`src/rtl/inc_reg_bank.sv`:
```
// Bank of NREG independent WIDTH-bit counters with multi-hot increment, parallel
// load, clear, per-register wrap/saturate and sticky overflow flags.
module inc_reg_bank #(
    parameter int              NREG     = 7,
    parameter int              WIDTH    = 8,
    parameter logic [NREG-1:0] SAT_MASK = '0,
    parameter int              STEP_W   = 2,
    localparam int             IDX_W    = (NREG > 1) ? $clog2(NREG) : 1
) (
    input  logic                  clk,
    input  logic                  rst_n,
    input  logic                  inc_en,
    input  logic [NREG-1:0]       inc_sel,
    input  logic [STEP_W-1:0]     inc_step,
    input  logic                  ld_en,
    input  logic [IDX_W-1:0]      ld_idx,
    input  logic [WIDTH-1:0]      ld_data,
    input  logic [NREG-1:0]       clr_sel,
    input  logic [NREG-1:0]       ovf_clr,
    output logic [NREG*WIDTH-1:0] q,
    output logic [NREG-1:0]       ovf,
    output logic                  inc_ack
);

    logic [NREG-1:0][WIDTH-1:0] q_q, q_d;
    logic [NREG-1:0]            ovf_q, ovf_d, ovf_set;
    logic                       ack_q, ack_d;

    // Returns {carry, next value}; saturating registers pin at all-ones on carry.
    function automatic logic [WIDTH:0] inc_sat(input logic [WIDTH-1:0]  cur,
                                               input logic [STEP_W-1:0] step,
                                               input logic              sat);
        logic [WIDTH:0] sum;
        sum = {1'b0, cur} + (WIDTH+1)'(step);
        if (sum[WIDTH] && sat) begin
            return {1'b1, {WIDTH{1'b1}}};
        end
        return sum;
    endfunction

    always_comb begin
        logic [WIDTH:0] inc_res;
        logic           ld_hit;
        q_d     = q_q;
        ovf_set = '0;
        ack_d   = 1'b0;
        inc_res = '0;
        ld_hit  = 1'b0;
        for (int i = 0; i < NREG; i++) begin
            ld_hit = ld_en && (ld_idx == IDX_W'(i));
            if (clr_sel[i]) begin
                q_d[i] = '0;
            end else if (ld_hit) begin
                q_d[i] = ld_data;
            end else if (inc_en && inc_sel[i]) begin
                inc_res    = inc_sat(q_q[i], inc_step, SAT_MASK[i]);
                q_d[i]     = inc_res[WIDTH-1:0];
                ovf_set[i] = inc_res[WIDTH];
                if (inc_step != '0) begin
                    ack_d = 1'b1;
                end
            end
        end
        // A fresh overflow beats a simultaneous flag clear.
        ovf_d = (ovf_q & ~ovf_clr) | ovf_set;
    end

    always_ff @(posedge clk or negedge rst_n) begin
        if (!rst_n) begin
            q_q   <= '0;
            ovf_q <= '0;
            ack_q <= 1'b0;
        end else begin
            q_q   <= q_d;
            ovf_q <= ovf_d;
            ack_q <= ack_d;
        end
    end

    assign q       = q_q;
    assign ovf     = ovf_q;
    assign inc_ack = ack_q;

endmodule

```
`config.mk`:
```
export PLATFORM = ihp-sg13g2
export DESIGN_NAME = inc_reg_bank
export DESIGN_NICKNAME = d
export VERILOG_FILES = /design/src/rtl/inc_reg_bank.sv
export SDC_FILE = /design/constraint.sdc
export NUM_CORES = 1
export LEC_CHECK = 0
export ABC_AREA = 1
export BUFFER_PORTS_ARGS = -buffer_cell sg13g2_buf_1
export CAP_MARGIN = 20
export CORE_UTILIZATION = 41
export DETAILED_ROUTE_END_ITERATION = 12
export SETUP_SLACK_MARGIN = 0.05
export SYNTH_ARGS = -nofsm -noshare
export SYNTH_HDL_FRONTEND = slang
export SYNTH_SLANG_ARGS = --single-unit
```
`constraint.sdc`:
```
create_clock -name clk -period 1.6 [get_ports clk]
set_clock_uncertainty 0.15 [all_clocks]
set_input_delay 0.08 -clock clk [delete_from_list [all_inputs] [get_ports clk]]
set_output_delay 0.08 -clock clk [all_outputs]
set_load 0.02 [all_outputs]
```
* Word level (Yosys, flattened, before mapping) *
Index checks and enable logic that the tools add are counted.

storage, ports and cells
  register bits = 64
  input port bits = 38
  output and inout bits = 64

cells by class
  $add $sub $neg = 7
  eq/ne operators = 6
  mux-type cells = 70
  bitwise operators = 3
  reduce and logical (&&, ||, !) cells = 23

operators with widths
  cell                  count
  $mux W8               21
  $add A8 B2 Y9         7
  $mux W1               49
  $reduce_bool A3 Y1    7
  $logic_and A1 B1 Y1   14
  $eq A3 B3 Y1 const B  3
  $and A7 B7 Y7         1
  $not A7 Y7            1
  $or A7 B7 Y7          1
  $eq A3 B2 Y1 const B  2
  $eq A3 B1 Y1 const B  1
  $logic_not A3 Y1      1
  $reduce_bool A2 Y1    1

* Depth between registers and ports, before layout *
  depth after elaboration = 29
  mapped depth = 12
  mapped depth without buffers = 11

* Least setup slack after synthesis *
Ideal clock, no wire load.

  kind = register -> register
  start point = register q_q (netlist bit q[32])
  end point = register q_q (netlist bit q[39])
  arrival = 1.088 ns
  data required time = 1.333 ns
  slack = 0.245 ns
  cell stages (with the launch flop) = 12
  path buffers = 1
  period minus slack after synthesis = 1.355 ns
  path through = dfrbpq_1 -> nand2_1 -> o21ai_1 -> nand3_1 -> buf_1 -> nor2_1 -> nand3_1 -> nand2_1 -> nand2_1 -> nand2_1 -> nand2_1 -> nand2_1

between the ends
  cells in the longest elaborated chain, start to end = 4

ends and longest elaborated chain
  what                      line  source
  start: declaration        25    logic [NREG-1:0][WIDTH-1:0] q_q, q_d;
  start signal: assignment  74    q_q <= q_d;
  $add A8 B2 Y9             34    sum = {1'b0, cur} + (WIDTH+1)'(step);
  $mux W8                   55    end else if (inc_en && inc_sel[i]) begin
  $mux W8                   53    end else if (ld_hit) begin
  $mux W8                   51    if (clr_sel[i]) begin

Every way passes these cells. The select of a mux whose other input is x is not followed.
A chain may end at the register's enable or synchronous reset.

* Worst setup path after layout *
  start point = input inc_sel[0]
  end point = register q_q (netlist bit q[5])

between the ends
  cells in the longest elaborated chain, start to end = 2

ends and longest elaborated chain
  what                                 line  source
  start: declaration                   13    input logic [NREG-1:0] inc_sel,
  $logic_and A1 B1 Y1                  55
  $reduce_bool A3 Y1 (no source line)  -

Every way passes these cells.

==> flow_metrics.tcl <==
set metrics [dict create \
    p_int_mw 3.39 \
    ys_warn_count 1 \
    detail-route-antenna-nets 0 \
    layout_commonest_cell "buf_1" \
    finalCritPeriodShare 0.929 \
    layout.nets 840 \
    cellLeakagePower_nw 613 \
    dpl.cell_count 741 \
    place_area_um2 8610 \
    power.net_switching_mw 1.01 \
    fp.dieH_um 173 \
    area_growth_pct 24.0 \
    ff2ff_path_depth 10 \
    fin_util 0.517 \
    syn-instance-count 613 \
    hold_viol 0 \
    max_stage_delay_ns 0.40 \
    worstPathArrival_ns 1.55 \
    drv_slew 0 \
    fp.dieW_um 173 \
    cap_violations 0 \
    synth.avg_cell_area_um2 12.7 \
    cts_made_buffers 17 \
    portBuffers 101 \
    gr-total-overflow 0 \
    path_clk_slew_ns 0.03 \
    die_area_um2 29900 \
    drt_iter0_drc 273 \
    core_um2 18700 \
    tritoncts "built" \
    reg2reg_setup_slack_ns 0.19 \
    cp-end-kind "register" \
    p_clk_frac 0.278 \
    worstSetupPathType "input pin to register" \
    synth-seq-cells 64 \
    clk_latency_ns 0.33 \
    hp-class "input pin to register" \
    gp_congestion 0.562 \
    design_area_um2 9660 \
    seq_area_frac_synth 0.402 \
    nWellTaps 0 \
    nFillCells 1110 \
    route.detailed.drc 0 \
    drive_gt1_frac 0.0763 \
    combinationalPowerShare 0.167 \
    cp.required_ns 1.66 \
    fin_crit_ns 1.49 \
    slew-limit-headroom 0.867 \
    slowest_stage "dlygate4sd3_1" \
    antenna_found_initial 0 \
    reg2reg_to "q[23]" \
    setup_violations 0 \
    route.vias.total 4510 \
    drv_fanout 1 \
    failed_checks "max-fanout violations" \
    rsz0062_at_grt "false" \
    cts_root_buffer "buf_4" \
    start_kind "input pin" \
    switching_share 0.229 \
    start_util 0.417 \
    syn_area_um2 7790 \
    avgViaCountPerCell 5.64 \
    wire_per_inst_um 23.8 \
    seqPwrFrac 0.555 \
    grt_max_degree 17 \
    rows 36 \
    io_pins 102 \
    fin_cells 800 \
    tightest_slew_ns 0.334 \
    crit_fanout 8 \
    worstReg2RegStart "q[16]" \
    status "finished, violations left" \
    grt_usage 0.0856 \
    hpwl_um 14300 \
    htree_levels 4 \
    synth_nets 651 \
    firstDrtPassIters 5 \
    drt_wl_total_um 19000 \
    clock_sinks 64 \
    grt_pass1_vias 4371 \
    crit_path_start "inc_sel[0]" \
    peakVddDrop_uv 7230 \
    setup_tns_ns 0 \
    p_per_area_nw_per_um2 456 \
    ys_types 25 \
    grt_pass1_wl_um 28900 \
    final_cell_mix "buf_1, nand2_1, inv_1" \
    n_antenna_cell 0 \
    crit_end "q[5]" \
    cts_buffer_depth 2 \
    fmax_mhz 673 \
    cp_cell_sequence "dlygate4sd3_1, buf_1, nand2_1, nand3b_1, inv_1, nor2_1, o21ai_1, dlygate4sd3_1, o21ai_1" \
]
-- repair_timing --
action | in CTS | in global routing
gates resized for setup | 0 | 4
setup endpoints to repair | 0 | 18
hold buffers | 32 | 2
setup buffers | 0 | 8
endpoints found under the hold margin | 66 | 1
-- cell usage after synthesis --
cell type	count	area (µm²)
nand2_1	144	1050
inv_1	86	468
o21ai_1	82	744
dfrbpq_1	64	3140
nand3_1	60	544
a21oi_1	33	299
nand2b_1	31	281
nor2_1	19	138
xnor2_1	14	203
buf_1	12	87.1
nor3_1	11	99.8
nor2_2	9	98.0
nor3_2	9	147
and2_1	7	63.5
nand2_2	7	76.2
inv_2	6	43.5
xor2_1	4	58.1
buf_2	3	27.2
buf_16	2	90.7
buf_4	2	29.0
buf_8	2	47.2
inv_4	2	21.8
nand3b_1	2	25.4
nor2b_1	1	9.07
nor4_1	1	10.9
-- worst min-delay path by stage --
stage / end / start / cells after the start
finish: q[47] / ld_en / 7
global route: q[47] / ld_en / 7
CTS: q[8] / ld_idx[1] / 6
detailed placement: ovf[3] / ovf_clr[3] / 2
global placement: ovf[0] / ovf_clr[0] / 2
floorplan: ovf[0] / ovf_clr[0] / 1
-- registers in the layout, indices dropped and copies added, names as in the netlist --
register,flops
inc_ack,1
ovf,7
q,56
-- layout make-up --
type | instances | area, µm² | share of cell area
timing repair buffer | 191 | 1750 | 0.181
clock buffer | 17 | 392 | 0.0406
sequential | 64 | 3140 | 0.324
inverter | 94 | 533 | 0.0552
multi-input combinational | 434 | 3860 | 0.399
-- worst max-delay path, delay by kind of cell --
kind / cells / cell delay (ns)
buf+inv: 4 / 0.87
simple gates: 3 / 0.42
compound gates: 2 / 0.17
-- logic make-up after synthesis --
kind of cell / count (synthesis) / synth area share
simple gates: 301 / 0.326
compound gates: 115 / 0.134
buf+inv: 115 / 0.105
flops: 64 / 0.402
xor+xnor: 18 / 0.0335
-- metrics by stage --
stage	hold slack, ns	power, mW	setup WS [ns]
after floorplan	0.0112	2.90	0.245
after global placement	0.0758	3.13	0.127
after detailed placement	0.0807	3.14	0.0345
after CTS	0.00246	4.42	0.0616
after global routing	0.0275	4.59	0.0559
final	0.0213	4.41	0.113
-- routing by layer --
metal | track usage | wire length (µm) | vias to the layer above
Metal1 | - | - | 2380
Metal2 | 0.205 | 9430 | 1998
Metal3 | 0.143 | 8940 | 130
Metal4 | 0.00120 | 632 | 2
Metal5 | 0 | 2 | -
-- power groups by stage --
stage / logic, mW / registers (mW) / clock network (mW)
final: 0.735 / 2.45 / 1.23
after global routing: 0.813 / 2.46 / 1.32
after CTS: 0.728 / 2.45 / 1.24
after detailed placement: 0.675 / 2.47 / 0
after global placement: 0.660 / 2.46 / 0
after floorplan: 0.372 / 2.52 / 0
No activity file was read; power rests on OpenSTA's default activity.
